File: src/rtl/counter_timer_ctrl.sv
// counter_timer_ctrl
//
// Programmable sequencer for the counter datapath. A start pulse latches the
// period, prescale and mode, then an internal count advances on every
// prescaled tick. done pulses for one cycle at the end of each period; the
// run either ends (one-shot) or reloads (periodic). pause freezes the run,
// stop aborts it, and a new start restarts it from zero with new settings.
//
// Parameters
//   CNT_W     count / period width
//   PRE_W     prescaler width
//
// Ports
//   clk        clock, all logic on the rising edge
//   rst_n      synchronous active-low reset
//   start      pulse: latch period/prescale/mode and (re)start the count
//   stop       abort the run and return to idle
//   pause      level: hold the run while high
//   mode       0 = one-shot, 1 = periodic (auto-reload)
//   period     terminal count P (a start with P == 0 is rejected)
//   prescale   S; one tick every S+1 counting cycles
//   tick       combinational; high in the cycle whose edge advances the count
//   count_out  current count, registered
//   busy       registered; high while a run is active or paused
//   done       registered; one-cycle pulse at each period end
//   cfg_err    registered; one-cycle pulse when a start is rejected
module counter_timer_ctrl #(
    parameter int unsigned CNT_W = 4,
    parameter int unsigned PRE_W = 8
) (
    input  logic             clk,
    input  logic             rst_n,
    input  logic             start,
    input  logic             stop,
    input  logic             pause,
    input  logic             mode,
    input  logic [CNT_W-1:0] period,
    input  logic [PRE_W-1:0] prescale,
    output logic             tick,
    output logic [CNT_W-1:0] count_out,
    output logic             busy,
    output logic             done,
    output logic             cfg_err
);

    typedef enum logic [1:0] {
        ST_IDLE   = 2'd0,
        ST_RUN    = 2'd1,
        ST_PAUSED = 2'd2
    } state_t;

    state_t           state;
    state_t           state_d;

    // Configuration captured at an accepted start
    logic [CNT_W-1:0] per_q;
    logic [CNT_W-1:0] per_d;
    logic [PRE_W-1:0] pre_q;
    logic [PRE_W-1:0] pre_d;
    logic             mode_q;
    logic             mode_d;

    // Run-time counters and registered pulses
    logic [PRE_W-1:0] pre_cnt;
    logic [PRE_W-1:0] pre_cnt_d;
    logic [CNT_W-1:0] count_d;
    logic             done_d;
    logic             cfg_err_d;

    logic             start_ok;
    logic             pre_hit;

    assign start_ok = start && (period != '0);
    assign pre_hit  = (pre_cnt == pre_q);

    // Any control input that outranks the tick suppresses it for this cycle.
    assign tick = (state == ST_RUN) && !stop && !start && !pause && pre_hit;

    // ------------------------------------------------------------------
    // State register and datapath registers
    // ------------------------------------------------------------------
    always_ff @(posedge clk) begin
        if (!rst_n) begin
            state     <= ST_IDLE;
            per_q     <= '0;
            pre_q     <= '0;
            mode_q    <= 1'b0;
            pre_cnt   <= '0;
            count_out <= '0;
            busy      <= 1'b0;
            done      <= 1'b0;
            cfg_err   <= 1'b0;
        end else begin
            state     <= state_d;
            per_q     <= per_d;
            pre_q     <= pre_d;
            mode_q    <= mode_d;
            pre_cnt   <= pre_cnt_d;
            count_out <= count_d;
            busy      <= (state_d != ST_IDLE);
            done      <= done_d;
            cfg_err   <= cfg_err_d;
        end
    end

    // ------------------------------------------------------------------
    // Next-state and datapath update, priority stop > start > pause > tick
    // ------------------------------------------------------------------
    always_comb begin
        state_d   = state;
        per_d     = per_q;
        pre_d     = pre_q;
        mode_d    = mode_q;
        pre_cnt_d = pre_cnt;
        count_d   = count_out;
        done_d    = 1'b0;
        cfg_err_d = 1'b0;

        if (stop) begin
            // stop also masks a simultaneous start; in idle it does nothing.
            if (state != ST_IDLE) begin
                state_d   = ST_IDLE;
                count_d   = '0;
                pre_cnt_d = '0;
            end
        end else if (start) begin
            if (start_ok) begin
                per_d     = period;
                pre_d     = prescale;
                mode_d    = mode;
                count_d   = '0;
                pre_cnt_d = '0;
                state_d   = ST_RUN;
            end else begin
                // Rejected start: the current run is left exactly as it was,
                // so this cycle is a frozen cycle for the prescaler.
                cfg_err_d = 1'b1;
            end
        end else begin
            case (state)
                ST_RUN: begin
                    if (pause) begin
                        state_d = ST_PAUSED;
                    end else if (pre_hit) begin
                        pre_cnt_d = '0;
                        if (count_out != per_q) begin
                            count_d = count_out + CNT_W'(1);
                        end else begin
                            done_d = 1'b1;
                            if (mode_q) begin
                                count_d = '0;
                            end else begin
                                // One-shot: count_out keeps P in idle.
                                state_d = ST_IDLE;
                            end
                        end
                    end else begin
                        pre_cnt_d = pre_cnt + PRE_W'(1);
                    end
                end
                ST_PAUSED: begin
                    // The release cycle itself is still frozen; counting
                    // resumes from the held values on the following cycle.
                    if (!pause) begin
                        state_d = ST_RUN;
                    end
                end
                default: begin
                    state_d = ST_IDLE;
                end
            endcase
        end
    end

endmodule

File: config.mk
export PLATFORM = asap7
export DESIGN_NAME = counter_timer_ctrl
export DESIGN_NICKNAME = d
export VERILOG_FILES = /design/src/rtl/counter_timer_ctrl.sv
export SDC_FILE = /design/constraint.sdc
export NUM_CORES = 1
export LEC_CHECK = 0
export BUFFER_PORTS_ARGS = -buffer_cell BUFx2_ASAP7_75t_R
export CAP_MARGIN = 10
export CORE_MARGIN = 1
export CORE_UTILIZATION = 25
export CORNER = BC
export CTS_CLUSTER_DIAMETER = 25
export CTS_CLUSTER_SIZE = 8
export DETAILED_ROUTE_END_ITERATION = 8
export PLACE_DENSITY = 0.45
export REMOVE_ABC_BUFFERS = 1
export SLEW_MARGIN = 20
export SYNTH_ARGS = -nofsm -noshare
export SYNTH_HDL_FRONTEND = slang
export SYNTH_SLANG_ARGS = --single-unit
export TNS_END_PERCENT = 20
File: constraint.sdc
# times in ps, capacitances in fF
create_clock -name clk -period 438 [get_ports clk]
set_clock_uncertainty 20 [all_clocks]
set_input_delay 87.6 -clock clk [delete_from_list [all_inputs] [get_ports clk]]
set_output_delay 87.6 -clock clk [all_outputs]
set_load 2 [all_outputs]
==> impl_metrics.env, run 1 <==
export IMPL_synth_cell_types=31
export IMPL_cp_max_fo=6
export IMPL_vias=1557
export IMPL_status="complete, no violations"
export IMPL_clockRootBuffer="BUFx2"
export IMPL_timing_fmax_ghz=3.05
export IMPL_min_period_over_period_pct=74.7
export IMPL_post_drt_wl_per_cell_um=1.59
export IMPL_drt_iter0_drc=11
export IMPL_vias_per_cell=5.81
export IMPL_hold_viol_final=0
export IMPL_cp_start_kind="flip-flop"
export IMPL_area_growth_pct=15.5
export IMPL_synth_seq_area_share_pct=36.7
export IMPL_rsz0062_at_grt="false"
export IMPL_wl_m4_um=31
export IMPL_grt_max_degree=26
export IMPL_wl_m3_um=194
export IMPL_cts_buffers=5
export IMPL_worstPathCellList="XOR2x2 -> OR4x1 -> NOR2x1 -> AND2x2 -> AND3x1 -> BUFx2"
export IMPL_period_needed_ps=327
export IMPL_yosys_warnings=1
export IMPL_rows=35
export IMPL_cts_sinks=30
export IMPL_routedLengthm2_um=181
export IMPL_grt_first_pass_wirelength_um=709
export IMPL_fp_coreArea_um2=91.9
export IMPL_ctsHoldBuffers=0
export IMPL_mostFrequentLayoutCells="DFFHQNx1, BUFx2, INVx1, OA211x2, NAND2x1"
export IMPL_syn_area_um2=23.8
export IMPL_fillers=446
export IMPL_peakVddDrop_v=0.00123
export IMPL_cp_slowest_stage_delay_ps=57
export IMPL_comb_power_share_pct=19.4
export IMPL_p_sw_mw=0.0554
export IMPL_hp_class="flip-flop to flip-flop"
export IMPL_crit_slowest_cell="DFFHQNx1"
export IMPL_htree_num_levels=2
export IMPL_switching_share_pct=26.9
export IMPL_tritoncts="built"
export IMPL_clock_latency_ps=36
export IMPL_worst_ep_required_time_ps=330
export IMPL_pwr_share_clk_pct=26.4
export IMPL_worst_slew_pin_slew_ps=129
export IMPL_p_int_mw=0.150
export IMPL_avgSynthCellArea_um2=0.136
export IMPL_drc=0
export IMPL_grtUsageTotal_pct=4.06
export IMPL_clk_pin_slew_worst_paths_ps=20
export IMPL_drive_gt1_share_pct=44.9
export IMPL_max_slew_margin_pct=59.8
export IMPL_cts_resized_gates=0
export IMPL_initial_core_util_pct=26.0
export IMPL_port_buffers=25
export IMPL_path_buf_inv=1
export IMPL_setup_violations=0
export IMPL_io_pins=26
export IMPL_power_frac_seq_pct=54.3
export IMPL_ant_nets=0
export IMPL_synthArstFlopShare_pct=0
export IMPL_syn_inst=175
export IMPL_diodes=0
export IMPL_gp_congestion=0.522
export IMPL_cp_top_family="simple AND/OR/NAND/NOR gates"
export IMPL_dieArea_um2=138
export IMPL_fin_nets=217
export IMPL_post_route_util_pct=30.0
export IMPL_grt_overflow=0
export IMPL_synth_ff_type="DFFHQNx1"
export IMPL_cts_buffer_depth=2
export IMPL_cts_setup_buffers=0
export IMPL_slew_viol_final=0
export IMPL_grt_pass1_vias=1555
export IMPL_arrival_ps=220
export IMPL_synth_seq_cells=30
export IMPL_die_y_um=11.8
export IMPL_path_class="flip-flop to primary output"
export IMPL_tns_ps=0
export IMPL_maxCapViolations=0
export IMPL_hpwl_um=326
export IMPL_die_width_um=11.8
export IMPL_p_per_area_nw_per_um2=7480
export IMPL_firstDrtPassIters=4
export IMPL_endpoint_kind="primary output"
export IMPL_drt_total_wl_um=426
export IMPL_leakagePower_nw=16.8
## registers in the layout, indices dropped and copies added (netlist names)
| name | flops |
|---|---|
| pre_cnt | 8 |
| pre_q | 8 |
| count_out | 4 |
| per_q | 4 |
| state | 2 |
| busy | 1 |
| cfg_err | 1 |
| done | 1 |
| mode_q | 1 |
## through the flow
stage / total power, mW / cell area, um2 / cells / setup slack, ps / hold slack [ps]
after floorplan: 0.147 / 23.1 / 166 / 121 / 27.4
after global placement: 0.156 / 27.0 / 262 / 120 / 30.3
after detailed placement: 0.156 / 27.0 / 262 / 120 / 29.7
after CTS: 0.208 / 27.5 / 268 / 108 / 30.0
after global routing: 0.214 / 27.5 / 268 / 100 / 33.1
final: 0.206 / 27.5 / 268 / 111 / 30.1
## worst min-delay path, delay by kind of cell (launching register included)
kind | cells | cell delay (ps)
flops | 1 | 44
simple gates | 1 | 12
compound gates | 1 | 7
## power groups by stage
stage               logic (mW)  clock network (mW)  registers, mW
floorplan               0.0317                   0          0.115
global placement        0.0401                   0          0.116
detailed placement      0.0400                   0          0.116
CTS                     0.0402              0.0562          0.112
global route            0.0417              0.0598          0.112
finish                  0.0398              0.0543          0.112
## cell families (layout without fill, tap and decap cells)
family	count (synthesis)	in the layout	share of synthesized area, %
and+or+nand+nor	60	60	23.7
AOI/OAI and AO/OA	38	38	19.7
DFF	30	30	36.7
buffers and inverters	27	50	6.42
xor gates and xnor gates	20	20	13.5
## final cells by class
cell class	instances	area [um2]	area share, %
Multi-Input combinational cell	118	13.6	49.3
Sequential cell	30	8.75	31.8
Tap cell	70	2.04	7.42
Timing Repair Buffer	26	1.91	6.94
Inverter	18	0.787	2.86
Clock buffer	6	0.481	1.75
## per-layer routing
metal	up-vias	global-route usage (%)	share of wire, %
M2	821	8.68	42
M4	19	1.90	7.3
M5	0	1.72	4.5
M6	0	0	0
M7	-	0	0
M1	654	-	-
M3	63	7.64	46
## cell usage after synthesis (all sizes together), types with 3 or more instances
library cell	count	area [um2]
DFFHQN	30	8.75
INV	18	0.787
NAND2	14	1.22
OA211	14	1.63
XOR2	14	2.26
AND2	11	1.02
BUF	9	0.744
AND3	8	0.700
OR3	7	0.612
XNOR2	6	0.962
AO32	5	0.583
OA21	5	0.510
AND5	4	0.467
OAI21	4	0.467
OR2	4	0.350
OR4	4	0.423
AND4	3	0.306
AO21	3	0.262
NOR2	3	0.262
## final timing paths
kind,start,end,slack [ps],cells after the start
hold reg to reg,pre_cnt[7]$_SDFFE_PN0P_,pre_cnt[7]$_SDFFE_PN0P_,30,2
hold / removal,pre_cnt[7]$_SDFFE_PN0P_,pre_cnt[7]$_SDFFE_PN0P_,30,2
setup / recovery,pre_cnt[0]$_SDFFE_PN0P_,tick,111,6
setup reg to reg,count_out[0]$_SDFFE_PN0P_,count_out[2]$_SDFFE_PN0P_,224,5
Power figures use the tool's default switching activity.
==> run 2, diff against run 1 <==
- ABC_AREA: not set -> 1
- clock period: 438 -> 340 ps (I/O delays scaled with it)
==> impl_metrics.env, run 2 <==
export IMPL_ctsHoldBuffers=0
export IMPL_min_period_over_period_pct=84.3
export IMPL_routedLengthm2_um=212
export IMPL_mostFrequentLayoutCells="BUFx2, DFFHQNx1, NAND2x1, NOR2x1, INVx1"
export IMPL_fin_nets=245
export IMPL_synth_top_area_cell="DFFHQNx1"
export IMPL_grt_overflow=0
export IMPL_arrival_ps=198
export IMPL_hpwl_um=359
export IMPL_die_y_um=12.4
export IMPL_tritoncts="built"
export IMPL_fin_cells=303
export IMPL_post_drt_wl_per_cell_um=1.51
export IMPL_wl_m3_um=199
export IMPL_leakagePower_nw=18.9
export IMPL_endpoint_kind="primary output"
export IMPL_clk_pin_slew_worst_paths_ps=20
export IMPL_yosys_warnings=1
export IMPL_vias=1617
export IMPL_synth_ff_type="DFFHQNx1"
export IMPL_port_buffers=25
export IMPL_hp_class="primary input to flip-flop"
export IMPL_tns_ps=0
export IMPL_setup_violations=0
export IMPL_clock_latency_ps=37
export IMPL_hold_viol_final=0
export IMPL_io_pins=26
export IMPL_period_needed_ps=286
export IMPL_clockRootBuffer="BUFx2"
export IMPL_die_width_um=12.4
export IMPL_cts_resized_gates=0
export IMPL_holdWs_ps=23.8
export IMPL_dp_cells=296
export IMPL_firstDrtPassIters=3
export IMPL_grt_pass1_vias=1584
export IMPL_area_growth_pct=15.8
export IMPL_yosys_top_cells_area="DFFHQNx1, NAND2x1, XOR2x2"
export IMPL_drt_total_wl_um=458
export IMPL_synth_seq_area_share_pct=32.5
export IMPL_grt_max_degree=26
export IMPL_timing_fmax_ghz=3.49
export IMPL_yosys_top_cells_count="DFFHQNx1, NAND2x1, NOR2x1, INVx1, XOR2x2"
export IMPL_cp_start_kind="flip-flop"
export IMPL_drt_iter0_drc=28
export IMPL_wl_m4_um=30
export IMPL_ant_nets=0
export IMPL_drc=0
export IMPL_synth_seq_cells=30
export IMPL_diodes=0
export IMPL_dieArea_um2=153
export IMPL_initial_core_util_pct=25.4
export IMPL_grt_first_pass_wirelength_um=756
export IMPL_htree_num_levels=2
export IMPL_grtUsageTotal_pct=3.99
export IMPL_synth_top_area_share_pct=32.5
export IMPL_yosysMostFrequentCell="DFFHQNx1"
export IMPL_avgSynthCellArea_um2=0.135
export IMPL_final_common_cell="BUFx2"
export IMPL_path_class="flip-flop to primary output"
export IMPL_cts_buffers=5
export IMPL_cts_buffer_depth=2
export IMPL_slew_viol_final=0
export IMPL_cts_sinks=30
export IMPL_gp_congestion=0.530
export IMPL_peakVddDrop_v=0.00168
export IMPL_p_per_area_nw_per_um2=9230
export IMPL_rsz0062_at_grt="false"
export IMPL_syn_area_um2=26.9
export IMPL_status="complete, no violations"
export IMPL_reg_largest_list="pre_cnt (8), pre_q (8)"
export IMPL_synthArstFlopShare_pct=0
export IMPL_worst_slew_pin_slew_ps=83.0
export IMPL_cp_max_fo=5
export IMPL_maxCapViolations=0
export IMPL_vias_per_cell=5.34
export IMPL_max_slew_margin_pct=74.1
export IMPL_synth_cell_types=24
export IMPL_cts_setup_buffers=0
export IMPL_fp_coreArea_um2=106
export IMPL_drive_gt1_share_pct=41.0
export IMPL_worst_ep_required_time_ps=252
export IMPL_rows=38
export IMPL_syn_inst=199
-- run 2: through the flow --
stage               worst slack [ps]  total power [mW]  area (um2)  utilization, %
floorplan                        117             0.209        26.6               -
global placement                87.6             0.222        30.7            29.0
detailed placement              86.9             0.222        30.7            29.0
CTS                             52.0             0.291        31.2            29.5
global route                    45.9             0.299        31.2            29.5
finish                          53.5             0.288        31.2            29.5
-- run 2: path summary, 6_finish.rpt --
| check | startpoint | end | slack (ps) | cells past startpoint |
|---|---|---|---|---|
| worst max-delay path | pre_cnt[3]$_SDFFE_PN0P_ | tick | 54 | 6 |
| worst min-delay path | mode | mode_q$_SDFFE_PN0P_ | 24 | 2 |
| worst max register to register | pre_cnt[1]$_SDFFE_PN0P_ | pre_cnt[7]$_SDFFE_PN0P_ | 124 | 8 |
| worst min register to register | pre_cnt[1]$_SDFFE_PN0P_ | pre_cnt[1]$_SDFFE_PN0P_ | 36 | 2 |
-- run 2: worst max-delay path, cell delays in order, from the launching register on --
cell	delay [ps]
DFFHQNx1	57
XOR2x2	33
NOR2x1	9
NAND2x1	11
NOR2x1	15
AND3x1	18
BUFx2	17
-- run 2: final cells by class --
type,instances,area (um2)
clock buffers,7,0.510
fillers,507,74.6
inverters,23,1.12
multi-input cells,142,16.8
flip-flops and latches,30,8.75
well taps,76,2.22
repair buffers,25,1.82
-- run 2: cells by family (layout without fill, tap and decap cells) --
kind of cell | count (synthesis) | count (layout) | synth area share, %
xor+xnor | 28 | 28 | 16.8
compound gates | 36 | 36 | 15.0
simple gates | 78 | 78 | 30.4
buf+inv | 27 | 55 | 5.31
flops | 30 | 30 | 32.5
-- run 2: where the power goes --
part / total [mW] / switching (mW) / internal [mW]
Clock: 0.0717 / 0.0445 / 0.0273
Sequential: 0.146 / 0.00668 / 0.139
Combinational: 0.0702 / 0.0380 / 0.0322
Total: 0.288 / 0.0892 / 0.199
-- run 2: metal layers --
layer  share of wire (%)  GRT usage (%)  up-vias
M7                     0              0        -
M6                     0              0        0
M5                   3.1           1.44        0
M4                   6.6           1.74       17
M3                    43           7.00       44
M2                    46           9.48      867
M1                     -              -      689
==> run 3, diff against run 2 <==
- PLACE_DENSITY: 0.45 -> 0.46
- clock period: 340 -> 260 ps (I/O delays scaled with it)
==> impl_metrics.env, run 3 (synthesis gave the netlist of run 2 again) <==
export IMPL_vias=1659
export IMPL_dieArea_um2=153
export IMPL_area_growth_pct=22.8
export IMPL_leakagePower_nw=21.4
export IMPL_grt_pass1_vias=1776
export IMPL_drt_iter0_drc=27
export IMPL_drt_total_wl_um=468
export IMPL_fillers=537
export IMPL_fin_nets=264
export IMPL_rows=38
export IMPL_ant_nets=0
export IMPL_ctsHoldBuffers=0
export IMPL_fin_cells=323
export IMPL_min_period_over_period_pct=96.9
export IMPL_max_slew_margin_pct=72.2
export IMPL_grt_overflow=0
export IMPL_diodes=0
export IMPL_status="complete, no violations"
export IMPL_dp_cells=299
export IMPL_use_m2_pct=8.29
export IMPL_tns_ps=0
export IMPL_grt_first_pass_wirelength_um=791
export IMPL_cts_buffers=5
export IMPL_use_m3_pct=8.68
export IMPL_dpl_cell_area_um2=30.9
export IMPL_drive_gt1_share_pct=46.6
export IMPL_grt_max_degree=26
export IMPL_clockRootBuffer="BUFx2"
export IMPL_setup_violations=0
export IMPL_worst_ep_required_time_ps=188
export IMPL_arrival_ps=180
export IMPL_endpoint_kind="primary output"
export IMPL_cts_sinks=30
export IMPL_port_buffers=25
export IMPL_reg_largest_list="pre_cnt (8), pre_q (8)"
export IMPL_ff_latch_area_um2=8.78
export IMPL_post_drt_wl_per_cell_um=1.45
export IMPL_period_needed_ps=252
export IMPL_final_common_cell="BUFx2"
export IMPL_fin_ws_ps=8.08
export IMPL_dp_worst_setup_slack_ps=34.1
export IMPL_globalRoute_busiestLayer="M3"
export IMPL_worst_slew_pin_slew_ps=88.9
export IMPL_die_width_um=12.4
export IMPL_cp_start_kind="flip-flop"
export IMPL_multi_input_area_um2=16.8
export IMPL_die_y_um=12.4
export IMPL_p_per_area_nw_per_um2=12400
export IMPL_timing_fmax_ghz=3.97
export IMPL_cts_buffer_depth=2
export IMPL_firstDrtPassIters=3
export IMPL_gp_congestion=0.524
export IMPL_hold_viol_final=0
export IMPL_grt_util_m4_pct=1.87
export IMPL_fp_coreArea_um2=106
export IMPL_final_area_um2=33.1
export IMPL_htree_num_levels=2
export IMPL_tritoncts="built"
export IMPL_clk_pin_slew_worst_paths_ps=23
export IMPL_drc=0
export IMPL_hp_class="primary input to flip-flop"
export IMPL_mostFrequentLayoutCells="BUFx2, DFFHQNx1, NAND2x1, NOR2x1, BUFx3"
export IMPL_vias_per_cell=5.14
export IMPL_path_class="flip-flop to primary output"
export IMPL_initial_core_util_pct=25.4
export IMPL_maxCapViolations=0
export IMPL_grtUsageTotal_pct=4.15
export IMPL_peakVddDrop_v=0.00294
export IMPL_slew_viol_final=0
export IMPL_cp_max_fo=3
export IMPL_io_pins=26
export IMPL_rsz0062_at_grt="false"
export IMPL_clock_latency_ps=38
export IMPL_hpwl_um=359
-- run 3: cell types whose count changed in the layout (fill, tap and decap cells not counted) --
| cell | change |
|---|---|
| BUFx3 | +19 |
| BUFx4f | +3 |
| BUFx2 | -2 |
| DFFHQNx1 | -2 |
| DFFHQNx2 | +2 |
-- run 3: power by group --
| group | switching [mW] | total (mW) | internal (mW) | leakage (nW) |
|---|---|---|---|---|
| clock network | 0.0645 | 0.118 | 0.0535 | 0.478 |
| logic | 0.0543 | 0.105 | 0.0502 | 16.0 |
| registers | 0.00543 | 0.187 | 0.182 | 4.99 |
-- run 3: per-layer routing --
metal  share of wire, %  routed length, um
M2                   39                183
M3                   50                236
M4                  6.2                 29
M5                  3.8                 18
M6                    0                  0
M7                    0                  0
-- run 3: layout make-up --
class	count	area share [%]
clock buffers	8	2.16
inverters	23	3.40
multi-input cells	142	50.7
flip-flops and latches	30	26.5
well taps	76	6.70
repair buffers	44	10.5
-- run 3: worst max-delay path, cell delays in order (launching register included) --
cell	delay [ps]
DFFHQNx1	43
XOR2x2	28
NOR2x1	9
NAND2x1	12
NOR2x1	14
AND3x1	18
BUFx2	17
-- run 3: final timing paths --
kind,depth (start not counted),to,from,slack (ps)
worst max-delay path,6,tick,pre_cnt[3]$_SDFFE_PN0P_,8
worst min-delay path,2,mode_q$_SDFFE_PN0P_,mode,7
worst max register to register,8,pre_cnt[5]$_SDFFE_PN0P_,state[0]$_SDFF_PN0_,54
worst min register to register,3,count_out[3]$_SDFFE_PN0P_,count_out[3]$_SDFFE_PN0P_,36
-- run 3: stage by stage --
step	utilization [%]	hold slack, ps	total power [mW]
after floorplan	-	32.0	0.273
after global placement	29.2	33.7	0.292
after detailed placement	29.2	34.0	0.292
after CTS	31.1	5.48	0.411
after global routing	31.2	3.75	0.426
final	31.2	6.83	0.410
-- run 3: what timing repair did --
action | in CTS | in global routing
setup buffers | 14 | 2
resized for setup | 2 | 0
endpoints found under the setup margin | 1 | 1
pin swaps | 0 | 2
